File: config.mk
export PLATFORM = asap7
export DESIGN_NAME = xsoc_bus_master
export DESIGN_NICKNAME = d
export VERILOG_FILES = /design/src/rtl/xsoc_bus_master.sv
export SDC_FILE = /design/constraint.sdc
export NUM_CORES = 1
export LEC_CHECK = 0
export CAP_MARGIN = 20
export CORE_MARGIN = 2
export CORE_UTILIZATION = 57
export CORNER = BC
export CTS_CLUSTER_SIZE = 25
export DETAILED_ROUTE_END_ITERATION = 8
export DONT_BUFFER_PORTS = 1
export HOLD_SLACK_MARGIN = 2.0
export PLACE_DENSITY_LB_ADDON = 0.25
export SLEW_MARGIN = 15
export SYNTH_ARGS = -nofsm -noshare
export SYNTH_HDL_FRONTEND = slang
export SYNTH_SLANG_ARGS = --single-unit
File: constraint.sdc
# times in ps, capacitances in fF
create_clock -name xsoc_bus_clock -period 160 [get_ports xsoc_bus_clock]
set_input_delay 8 -clock xsoc_bus_clock [delete_from_list [all_inputs] [get_ports xsoc_bus_clock]]
set_output_delay 8 -clock xsoc_bus_clock [all_outputs]
set_load 2 [all_outputs]
File: src/rtl/xsoc_bus_master.sv
// xSoc bus initiator: turns one CPU request into an as_/rdy_ bus access with a
// turnaround cycle and an optional ACCESS timeout so a missing slave cannot hang the CPU.
module xsoc_bus_master #(
    parameter int ADDR_W  = 30,
    parameter int DATA_W  = 32,
    parameter int TIMEOUT = 16
) (
    input  logic              xsoc_bus_clock,
    input  logic              reset,
    input  logic              req,
    input  logic              req_rw,
    input  logic [ADDR_W-1:0] req_addr,
    input  logic [DATA_W-1:0] req_wr_data,
    output logic              busy,
    output logic              ack,
    output logic              err,
    output logic [DATA_W-1:0] rd_data,
    output logic              bus_as_,
    output logic              bus_rw,
    output logic [ADDR_W-1:0] bus_addr,
    output logic [DATA_W-1:0] bus_wr_data,
    input  logic [DATA_W-1:0] bus_rd_data,
    input  logic              bus_rdy_,
    output logic [1:0]        dbg_state
);

    // Handshake: the CPU side has no ready; req is only looked at while busy is low,
    // and each accepted request produces exactly one ack pulse (with err on timeout).
    typedef enum logic [1:0] {
        IDLE   = 2'd0,
        ACCESS = 2'd1,
        TURN   = 2'd2
    } state_e;

    localparam int CNT_W = (TIMEOUT > 0) ? $clog2(TIMEOUT + 1) : 1;
    localparam logic [CNT_W-1:0] CNT_LAST = CNT_W'((TIMEOUT > 0) ? TIMEOUT - 1 : 0);

    state_e              state_q, state_d;
    logic                as_q, as_d;
    logic                rw_q, rw_d;
    logic [ADDR_W-1:0]   addr_q, addr_d;
    logic [DATA_W-1:0]   wdata_q, wdata_d;
    logic [DATA_W-1:0]   rdata_q, rdata_d;
    logic                busy_q, busy_d;
    logic                ack_q, ack_d;
    logic                err_q, err_d;
    logic [CNT_W-1:0]    cnt_q, cnt_d;

    always_comb begin
        state_d = state_q;
        as_d    = as_q;
        rw_d    = rw_q;
        addr_d  = addr_q;
        wdata_d = wdata_q;
        rdata_d = rdata_q;
        busy_d  = busy_q;
        cnt_d   = cnt_q;
        ack_d   = 1'b0;
        err_d   = 1'b0;
        case (state_q)
            IDLE: begin
                as_d = 1'b1;
                if (req) begin
                    rw_d    = req_rw;
                    addr_d  = req_addr;
                    wdata_d = req_wr_data;
                    as_d    = 1'b0;
                    busy_d  = 1'b1;
                    cnt_d   = '0;
                    state_d = ACCESS;
                end
            end
            ACCESS: begin
                // A ready slave beats the timeout when both land on the same cycle.
                if (!bus_rdy_) begin
                    as_d  = 1'b1;
                    ack_d = 1'b1;
                    if (rw_q) begin
                        rdata_d = bus_rd_data;
                    end
                    state_d = TURN;
                end else if ((TIMEOUT != 0) && (cnt_q == CNT_LAST)) begin
                    as_d    = 1'b1;
                    ack_d   = 1'b1;
                    err_d   = 1'b1;
                    rdata_d = '0;
                    state_d = TURN;
                end else if (TIMEOUT != 0) begin
                    cnt_d = cnt_q + 1'b1;
                end
            end
            TURN: begin
                // The slave's registered rdy_ can still be low here; it is not looked at.
                as_d    = 1'b1;
                busy_d  = 1'b0;
                state_d = IDLE;
            end
            default: begin
                as_d    = 1'b1;
                busy_d  = 1'b0;
                state_d = IDLE;
            end
        endcase
    end

    always_ff @(posedge xsoc_bus_clock or negedge reset) begin
        if (!reset) begin
            state_q <= IDLE;
            as_q    <= 1'b1;
            rw_q    <= 1'b1;
            addr_q  <= '0;
            wdata_q <= '0;
            rdata_q <= '0;
            busy_q  <= 1'b0;
            ack_q   <= 1'b0;
            err_q   <= 1'b0;
            cnt_q   <= '0;
        end else begin
            state_q <= state_d;
            as_q    <= as_d;
            rw_q    <= rw_d;
            addr_q  <= addr_d;
            wdata_q <= wdata_d;
            rdata_q <= rdata_d;
            busy_q  <= busy_d;
            ack_q   <= ack_d;
            err_q   <= err_d;
            cnt_q   <= cnt_d;
        end
    end

    assign busy        = busy_q;
    assign ack         = ack_q;
    assign err         = err_q;
    assign rd_data     = rdata_q;
    assign bus_as_     = as_q;
    assign bus_rw      = rw_q;
    assign bus_addr    = addr_q;
    assign bus_wr_data = wdata_q;
    assign dbg_state   = state_q;

endmodule
# After elaboration in Yosys (flattened, before gate mapping)
# Cells that the tools add are included.
[classes]
n_addsub = 1
n_bitwise = 1
muxes = 22
n_eq_ne = 7
n_reduce_logical = 8
[ops]
columns = ["cell", "n"]
rows = [
  ["2-to-1 mux 32 bit", 3],
  ["2-to-1 mux 5 bit", 3],
  ["one-hot mux 5 bit (2 select lines)", 1],
  ["2-to-1 mux 1 bit", 9],
  ["2-to-1 mux 2 bit", 3],
  ["!= test 2 bit, second input constant", 3],
  ["AND reduction 2 bit", 3],
  ["adder 5 x 1 -> 5 bit, second input constant", 1],
  ["equality test 5 x 4 -> 1 bit, second input constant", 1],
  ["one-hot mux 1 bit (2 select lines)", 2],
  ["one-hot mux 2 bit (2 select lines)", 1],
  ["AND reduction 4 bit", 1],
  ["nonzero test 2 bit", 2],
  ["!= test 3 bit, second input constant", 1],
  ["AND reduction 3 bit", 1],
  ["equality test 2 x 1 -> 1 bit, second input constant", 1],
  ["logical NOT 2 bit", 1],
  ["!= test 2 x 1 -> 1 bit, second input constant", 1],
  ["inverter 1 bit", 1],
]
[word_totals]
input_bits = 99
regBits = 106
wordCells = 49
output_inout_bits = 101

# Logic depth before layout (Yosys ltp)
# Gate-level depths: netlist of run 1.
[depth]
depth_word = 4
depth_mapped = 6

# Worst setup path before layout of run 1
# Ideal clock, no wire load.
[synth_timing]
kind = "register to register"
startpoint = "register state_q[0], in the netlist dbg_state[0]"
endpoint = "register rdata_q[10], in the netlist rd_data[10]"
setup_slack_ps = -8.9
t_required_ps = 145.3
t_arrival_ps = 154.2
path_stages_with_launch = 6
cell_sequence = "DFFASRHQNx1 INVx2 AND2x2 AND3x1 BUFx2 AO22x2"
[synth_between]
elab_chain_len = 2
[synth_lines]
columns = ["element", "line", "source"]
rows = [
  ["start: declaration", "38", "state_e state_q, state_d;"],
  ["start signal: assignment", "119", "state_q <= state_d;"],
  ["equality test 2 x 1 -> 1 bit", "60", "case (state_q)"],
  ["AND reduction 3 bit (no line)", "--", ""],
  ["end signal: assignment", "124", "rdata_q <= rdata_d;"],
  ["end: declaration", "43", "logic [DATA_W-1:0] rdata_q, rdata_d;"],
]
# Every way passes these cells.
# A chain may end at the register's enable or synchronous reset.

# Worst setup path after layout of run 1
[layout_timing]
startpoint = "register state_q[1], in the netlist dbg_state[1]"
endpoint = "register wdata_q[7], in the netlist bus_wr_data[7]"
[layout_between]
elab_chain_len = 2
[layout_lines]
columns = ["element", "line", "source"]
rows = [
  ["logical NOT 2 bit", "60", ""],
  ["AND reduction 2 bit (no line)", "--", ""],
  ["end signal: assignment", "123", "wdata_q <= wdata_d;"],
  ["end: declaration", "42", "logic [DATA_W-1:0] wdata_q, wdata_d;"],
]
# Every way passes these cells.

==> results of run 1 <==
tightest hold or removal path, stage by stage:
cell	delay, ps
BUFx2	11
BUFx2	13
AO22x2	15
worst min path at each step:
stage                     endpoint  slack [ps]  depth (start not counted)
finish                 rd_data[24]         -15                          3
global route           rd_data[24]         -18                          3
CTS                    rd_data[27]         -30                          2
detailed placement  bus_wr_data[8]          -1                          0
global placement       rd_data[31]          -1                          0
floorplan                  bus_as_         -18                          0
layout make-up:
| type | count | area (um2) |
|---|---|---|
| Sequential cell | 106 | 40.2 |
| Clock buffer | 14 | 1.39 |
| Multi-Input combinational cell | 225 | 22.9 |
| Timing Repair Buffer | 322 | 25.2 |
| Tie cell | 106 | 4.64 |
| Tap cell | 80 | 2.33 |
| Fill cell | 377 | 16.3 |
| Inverter | 108 | 4.75 |
cell usage in the layout, fill, tap and decap left out, drive strengths merged:
| cell type | Yosys | routed |
|---|---|---|
| AO21 | 67 | 67 |
| NAND3 | 1 | 1 |
| NAND2 | 6 | 6 |
| OR2 | 3 | 3 |
| TIEHI | 1 | 106 |
| OA21 | 5 | 5 |
| OR3 | 1 | 1 |
| INV | 108 | 108 |
| OA211 | 1 | 1 |
| BUF | 25 | 336 |
| AO22 | 31 | 31 |
| OR4 | 3 | 3 |
| AO32 | 3 | 3 |
| AOI21 | 2 | 2 |
| AND2 | 93 | 93 |
| DFFASRHQN | 106 | 106 |
| NOR2 | 1 | 1 |
| AND3 | 5 | 7 |
| OAI21 | 1 | 1 |
cells by family (layout without fill, tap and decap cells):
family	after synthesis	after routing	synth area share (%)
and+or+nand+nor	113	115	14.7
other	1	106	0.0635
DFF	106	106	58.4
AOI/OAI and AO/OA	110	110	17.0
buffers and inverters	133	444	9.87
layer usage:
metal | vias up | part of all wire (%) | GRT usage (%)
M7 | - | 0 | 0.228
M6 | 0 | 0 | 0
M5 | 0 | 6.1 | 4.58
M4 | 143 | 17 | 6.15
M3 | 692 | 51 | 18.2
M2 | 3226 | 26 | 17.3
M1 | 2144 | - | -
power by group:
group / internal [mW] / switching [mW] / leakage, nW / total [mW]
Combinational: 0.877 / 1.03 / 37.1 / 1.91
Sequential: 1.56 / 0.155 / 12.1 / 1.72
Clock: 0.195 / 0.296 / 1.01 / 0.491
sequential cells by signal (all words and copies together) (netlist names):
signal,flops
bus_addr,30
busy,1
err,1
bus_wr_data,32
dbg_state,2
cnt_q,5
ack,1
bus_as_,1
bus_rw,1
rd_data,32
repair_timing:
item,CTS,global route
hold buffers,133,161
pin swaps,0,4
hold endpoints to repair,210,95
endpoints found under the setup margin,51,90
cloned,1,4
setup buffers,1,1
==> results by group, run 1 <==
Critical path
  • FF-to-FF Start: dbg_state[1]
  • Delay-heaviest family, CP: flip-flops
  • Critical Path Sink Type: flip-flop
  • WS Path Type: reg2reg
  • CP Data Arrival Time: 203 ps
  • Worst path depth: 5
  • Critical Path Slowest Stage Cell: DFFASRHQNx1
  • R2R setup slack: -7 ps
  • RR Endpoint: bus_wr_data[7]
  • Worst setup path end: bus_wr_data[7]
  • CP required: 196 ps
  • Crit-path cells: BUFx3 > AND3x4 > BUFx12f > AND2x2 > AO21x1
  • Slowest stage delay, CP: 51 ps
  • Cells on worst reg2reg path: 5
  • CP startpoint: dbg_state[1]
  • Max FO, Critical Path: 32
  • Crit path launch type: flip-flop
  • WP buf/inv: 2

Power
  • Leak: 50.2 nW
  • Design Power: 4.12 mW
  • Peak VDD IR: 23.5 mV
  • P per Cell Area: 40600 nW/um2

Final layout
  • Finished Cell Area: 101 um2
  • Ant. Diodes: 0
  • Cell Count, Final, Fillers Out: 961
  • Share of layout cells above drive strength 1: 54.6%
  • P&R area growth vs syn: 47.4%
  • Post-layout util: 86.1%
  • Net count, final: 977

Timing
  • RSZ-0062 raised after global routing: yes
  • Final WS setup: -7.11 ps
  • Minimum clock period: 167 ps
  • Period utilisation layout: 104%
  • Setup TNS: -237 ps
  • Peak Freq: 5980 MHz
  • Max transition margin: 36.0%
  • Worst Max-Slew Pin Slew: 205 ps
  • Final setup viols: 82
  • Final Max Slew Viols: 0
  • Clk_skew: 2.75 ps
  • Final hold vios: 32
  • Hold WS: -14.7 ps

Global route
  • Vias in the first global route: 4900
  • Largest net degree at the start of global routing: 105
  • Remaining global-route overflow: 0
  • First-pass GRT wire length: 2.70 mm
  • Total GRT Usage: 9.36%

Clock network
  • Total CTS buffers: 9
  • Reg clk slew, reported paths: 19 ps
  • H-tree depth: 3
  • Num Clock Sinks: 106
  • CTS tree: done
  • Clk Latency, worst-skew pair: 48 ps
  • Root Driver: BUFx4
  • Clock buffer depth: 2

Logic synthesis
  • Synth Area per Inst: 0.149 um2
  • Largest cells by area after synthesis: DFFASRHQNx1, AND2x2, AO21x1
  • Synthesized instance count: 463
  • Unique masters post-synth: 26
  • Yosys top cell area share: 58.4%
  • Yosys top cell by area: DFFASRHQNx1
  • Seq/Total Area, Yosys: 58.4%
  • Synth Register Bits: 106
  • Main flop type after synthesis: DFFASRHQNx1
  • Cell area after synthesis: 68.8 um2
  • Post-synth top cells: DFFASRHQNx1, INVx1, AND2x2
  • Yosys Warn Count: 1
  • Async S/R FF share, synth: 100%

Placed design
  • Placed Area: 76.3 um2
  • HPWL Detailed: 1.23 mm
  • IO Port Bufs: 0
  • # placed instances: 646
  • Final GP Congestion: 0.569
  • Setup WS pre-CTS: -0.779 ps

Routing
  • Routed wl M4: 366 um
  • Drt total wl: 2.22 mm
  • Number of DRC markers in iteration 0: 184
  • M3 WL post-DR: 1.13 mm
  • Via count: 6205
  • Number of remaining DRC errors: 0
  • Remaining antenna violation count: 0
  • Post-DR wirelength/cell: 2.31 um
  • DR pass1 iterations: 4
  • Via-to-Cell Ratio: 6.46
  • WL M2: 583 um

Floorplan
  • CORE AREA: 118 um2
  • Row cnt: 40
  • Starting Density: 58.4%
  • Chip Height: 15.0 um
  • # IOs: 200
  • Die width: 15.0 um
  • Die area: 225 um2

Min path
  • Hold_sp: bus_rd_data[24]
  • Hold/Removal Path Class: in2reg

Status
  • Failing checks: hold timing, setup timing
  • Outcome: complete, but fails checks

Flow run
  • MaxCap Viol Count: 0
Power figures use the tool's default switching activity.
==> run 2: changes to the inputs <==
Settings changed: CORE_MARGIN 2 to 1.2.
==> results by group, run 2 (synthesized netlist as in run 1, its figures left out) <==
Clock network
  • H-tree depth: 3
  • Root Driver: BUFx4
  • Num Clock Sinks: 106
  • CTS tree: done
  • Total CTS buffers: 9
  • Reg clk slew, reported paths: 22 ps
  • Clk Latency, worst-skew pair: 49 ps
  • Clock buffer depth: 2

Global route
  • Total GRT Usage: 11.0%
  • Largest net degree at the start of global routing: 105
  • Remaining global-route overflow: 0
  • Vias in the first global route: 4843
  • First-pass GRT wire length: 2.51 mm

Floorplan
  • # IOs: 200
  • CORE AREA: 118 um2
  • Die width: 13.4 um
  • Starting Density: 58.4%
  • Row cnt: 40
  • Die area: 179 um2
  • Chip Height: 13.4 um

Critical path
  • R2R setup slack: -8 ps
  • FF-to-FF Start: dbg_state[1]
  • Max FO, Critical Path: 16
  • Crit path launch type: flip-flop
  • CP required: 206 ps
  • Cells on worst reg2reg path: 6
  • Critical Path Sink Type: flip-flop
  • Worst setup path end: rd_data[5]
  • WS Path Type: reg2reg
  • RR Endpoint: rd_data[5]
  • CP startpoint: dbg_state[1]
  • CP Data Arrival Time: 214 ps

Timing
  • Clk_skew: 3.67 ps
  • Final setup viols: 85
  • Worst Max-Slew Pin Slew: 187 ps
  • Minimum clock period: 168 ps
  • Hold WS: -6.22 ps
  • Final hold vios: 31
  • RSZ-0062 raised after global routing: yes
  • Max transition margin: 41.4%
  • Peak Freq: 5940 MHz
  • Final WS setup: -8.21 ps
  • Final Max Slew Viols: 0
  • Period utilisation layout: 105%

Final layout
  • Ant. Diodes: 0
  • P&R area growth vs syn: 47.3%
  • Most frequent cells in the layout: BUFx2, INVx1, DFFASRHQNx1, TIEHIx1, AND2x2
  • Finished Cell Area: 101 um2
  • Share of layout cells above drive strength 1: 54.6%
  • Commonest non-fill, non-tap cell in the layout: BUFx2
  • Net count, final: 982
  • Filler cell count: 376

Routing
  • WL M2: 556 um
  • Drt total wl: 2.07 mm
  • Number of DRC markers in iteration 0: 145
  • M3 WL post-DR: 1.05 mm
  • DR pass1 iterations: 4
  • Via-to-Cell Ratio: 6.47
  • Routed wl M4: 332 um
  • Via count: 6260
  • Post-DR wirelength/cell: 2.14 um
  • Number of remaining DRC errors: 0
  • Remaining antenna violation count: 0

Status
  • Failing checks: hold timing, setup timing
  • Outcome: complete, but fails checks

Placed design
  • HPWL Detailed: 1.04 mm
  • Final GP Congestion: 0.535
  • Placed Area: 76.4 um2
  • IO Port Bufs: 0

Power
  • P per Cell Area: 40900 nW/um2
  • Leak: 49.8 nW
  • Peak VDD IR: 22.4 mV

Min path
  • Hold/Removal Path Class: in2reg

Flow run
  • MaxCap Viol Count: 0
-- run 2: per-layer routing --
| layer | vias up | global-route usage, % | part of all wire, % |
|---|---|---|---|
| M7 | - | 0 | 0 |
| M6 | 2 | 0 | 0 |
| M5 | 2 | 5.00 | 6.0 |
| M4 | 148 | 4.97 | 16 |
| M3 | 716 | 22.0 | 51 |
| M2 | 3238 | 22.1 | 27 |
| M1 | 2154 | - | - |
-- run 2: timing repair --
item	CTS	global route
endpoints found under the hold margin	210	95
setup endpoints to repair	40	85
hold buffers	135	162
cloned	3	2
setup buffers	3	1
-- run 2: worst min path at each step --
| stage | from | end | slack, ps | depth (start not counted) |
|---|---|---|---|---|
| after floorplan | reset | bus_as_ | -18 | 0 |
| after detailed placement | reset | cnt_q[4] | -1 | 0 |
| after global routing | bus_rd_data[4] | rd_data[4] | -8 | 4 |
| after global placement | reset | rd_data[1] | -1 | 0 |
| final | bus_rd_data[8] | rd_data[8] | -6 | 4 |
| after CTS | bus_rd_data[10] | rd_data[10] | -31 | 2 |
-- run 2: stage by stage --
stage,utilization [%],TNS (ps),instances,power [mW],setup WS [ps]
after floorplan,-,-97.4,568,3.12,-4.80
after global placement,64.9,-66.9,646,3.27,-2.85
after detailed placement,64.9,-128,646,3.30,-5.54
after CTS,75.5,-95.1,802,3.96,-4.23
after global routing,86.1,-503,967,4.25,-11.0
final,86.1,-338,967,4.15,-8.21
-- run 2: power breakdown --
group          total (mW)  leakage, nW  internal (mW)  switching [mW]
Clock               0.562         1.37          0.253           0.309
Combinational        1.87         36.4          0.855            1.01
Sequential           1.71         12.1           1.56           0.155
Total                4.15         49.8           2.67            1.48
-- run 2: critical path, cell delays in order, from the launching register on --
cell         delay [ps]
DFFASRHQNx1          46
BUFx3                18
INVx2                 6
OR4x1                33
BUFx4f               24
AND2x2               18
AO22x2               19
-- run 2: area by class of cell --
cell class	count	area (um2)	area share, %
flip-flops and latches	106	40.2	39.6
repair buffers	328	25.5	25.1
multi-input cells	224	22.3	22.0
inverters	108	4.75	4.69
tie cells	106	4.64	4.57
well taps	80	2.33	2.30
clock buffers	14	1.65	1.62
clock inverters	1	0.0875	0.0863
==> run 3: changes to the inputs <==
Settings changed: CORE_ASPECT_RATIO set to 0.75.
==> results by group, run 3 (synthesized netlist as in run 1, its figures left out) <==
Final layout
  • Post-layout util: 87.2%
  • Cell Count, Final, Fillers Out: 950
  • Finished Cell Area: 101 um2
  • Net count, final: 976
  • Ant. Diodes: 0
  • Filler cell count: 364
  • P&R area growth vs syn: 47.0%
  • Commonest non-fill, non-tap cell in the layout: BUFx2
  • Most frequent cells in the layout: BUFx2, INVx1, DFFASRHQNx1, TIEHIx1, AND2x2
  • Share of layout cells above drive strength 1: 54.4%

Power
  • Leak: 51.3 nW
  • Sequential share of power: 41.1%
  • Clock network fraction of total power: 13.2%
  • Design Power: 4.18 mW
  • P per Cell Area: 41300 nW/um2
  • Sw frac: 36.1%
  • NetSw: 1.51 mW
  • Internal power: 2.67 mW
  • Combinational power share: 45.7%
  • Peak VDD IR: 11.7 mV

Critical path
  • CP required: 195 ps
  • Crit path launch type: flip-flop
  • WS Path Type: reg2reg
  • Max FO, Critical Path: 22
  • RR Endpoint: bus_addr[17]
  • Critical Path Sink Type: flip-flop
  • CP startpoint: dbg_state[0]
  • CP Data Arrival Time: 200 ps
  • R2R setup slack: -5 ps
  • FF-to-FF Start: dbg_state[0]
  • Cells on worst reg2reg path: 4

Placed design
  • # placed instances: 632
  • Placed Area: 75.8 um2
  • HPWL Detailed: 1.07 mm
  • IO Port Bufs: 0
  • Setup WS pre-CTS: -1.22 ps
  • Final GP Congestion: 0.591

Timing
  • Peak Freq: 6070 MHz
  • Final WS setup: -4.77 ps
  • Final Max Slew Viols: 0
  • Clk_skew: 3.27 ps
  • Worst Max-Slew Pin Slew: 264 ps
  • RSZ-0062 raised after global routing: yes
  • Final hold vios: 36
  • Final setup viols: 77
  • Period utilisation layout: 103%
  • Hold WS: -16.3 ps
  • Setup TNS: -164 ps
  • Max transition margin: 17.6%
  • Minimum clock period: 165 ps

Routing
  • Via count: 6189
  • Number of DRC markers in iteration 0: 147
  • DR pass1 iterations: 4
  • WL M2: 575 um
  • Post-DR wirelength/cell: 2.21 um
  • Via-to-Cell Ratio: 6.51
  • Number of remaining DRC errors: 0
  • Drt total wl: 2.10 mm
  • M3 WL post-DR: 1.04 mm
  • Routed wl M4: 362 um
  • Remaining antenna violation count: 0

Clock network
  • Total CTS buffers: 9
  • H-tree depth: 3
  • Clock buffer depth: 2
  • Reg clk slew, reported paths: 22 ps
  • Root Driver: BUFx4
  • Clk Latency, worst-skew pair: 49 ps
  • Num Clock Sinks: 106
  • CTS tree: done

Min path
  • Hold Path Stages: 3
  • Hold/Removal Path Class: in2reg
  • Hold worst-path end: bus_addr[27]
  • Hold_sp: req_addr[27]

Floorplan
  • Row cnt: 34
  • Chip Height: 11.9 um
  • Die area: 180 um2
  • Starting Density: 59.4%
  • # IOs: 200
  • CORE AREA: 116 um2
  • Die width: 15.1 um

Global route
  • Largest net degree at the start of global routing: 105
  • Vias in the first global route: 4765
  • First-pass GRT wire length: 2.46 mm
  • Remaining global-route overflow: 0
  • Total GRT Usage: 10.9%

Flow run
  • MaxCap Viol Count: 0

Status
  • Failing checks: hold timing, setup timing
  • Outcome: complete, but fails checks
-- run 3: timing repair --
| item | in CTS | in global routing |
|---|---|---|
| pin swaps | 1 | 10 |
| gates cloned | 1 | 5 |
| setup buffers | 1 | 4 |
| hold endpoints to repair | 210 | 95 |
| setup endpoints to repair | 51 | 94 |
| hold buffers | 131 | 160 |
-- run 3: worst max-delay path by stage --
stage                              end  slack [ps]
after floorplan               cnt_q[0]          -5
after global placement        cnt_q[3]           2
after CTS                     cnt_q[3]          -2
after detailed placement    rd_data[0]          -1
after global routing      bus_addr[28]          -7
final                     bus_addr[17]          -5
-- run 3: critical path, stage by stage (launching register included) --
cell	delay, ps
DFFASRHQNx1	56
AND3x1	32
BUFx4f	25
AND2x2	20
AO21x1	12
-- run 3: cell type report --
class                   instances  area [um2]  share of cell area [%]
multi-input cells             224        22.9                    22.6
inverters                     108        4.75                    4.70
clock buffers                  13        1.47                    1.46
tie cells                     106        4.64                    4.58
clock inverters                 3       0.262                   0.259
well taps                      68        1.98                    1.96
repair buffers                322        25.0                    24.7
flip-flops and latches        106        40.2                    39.7
-- run 3: power by group through the flow --
stage | Clock, mW | Combinational (mW) | Sequential, mW
finish | 0.553 | 1.91 | 1.72
CTS | 0.559 | 1.69 | 1.70
global placement | 0 | 1.55 | 1.72
floorplan | 0 | 1.40 | 1.72
global route | 0.581 | 1.97 | 1.73
detailed placement | 0 | 1.57 | 1.73
-- run 3: routing by layer --
layer | vias to the layer above | global-route usage (%) | share of wire, %
M7 | - | 0 | 0
M6 | 0 | 0 | 0
M5 | 0 | 3.73 | 5.7
M4 | 128 | 5.72 | 17
M3 | 766 | 21.7 | 50
M2 | 3152 | 22.4 | 27
M1 | 2143 | - | -
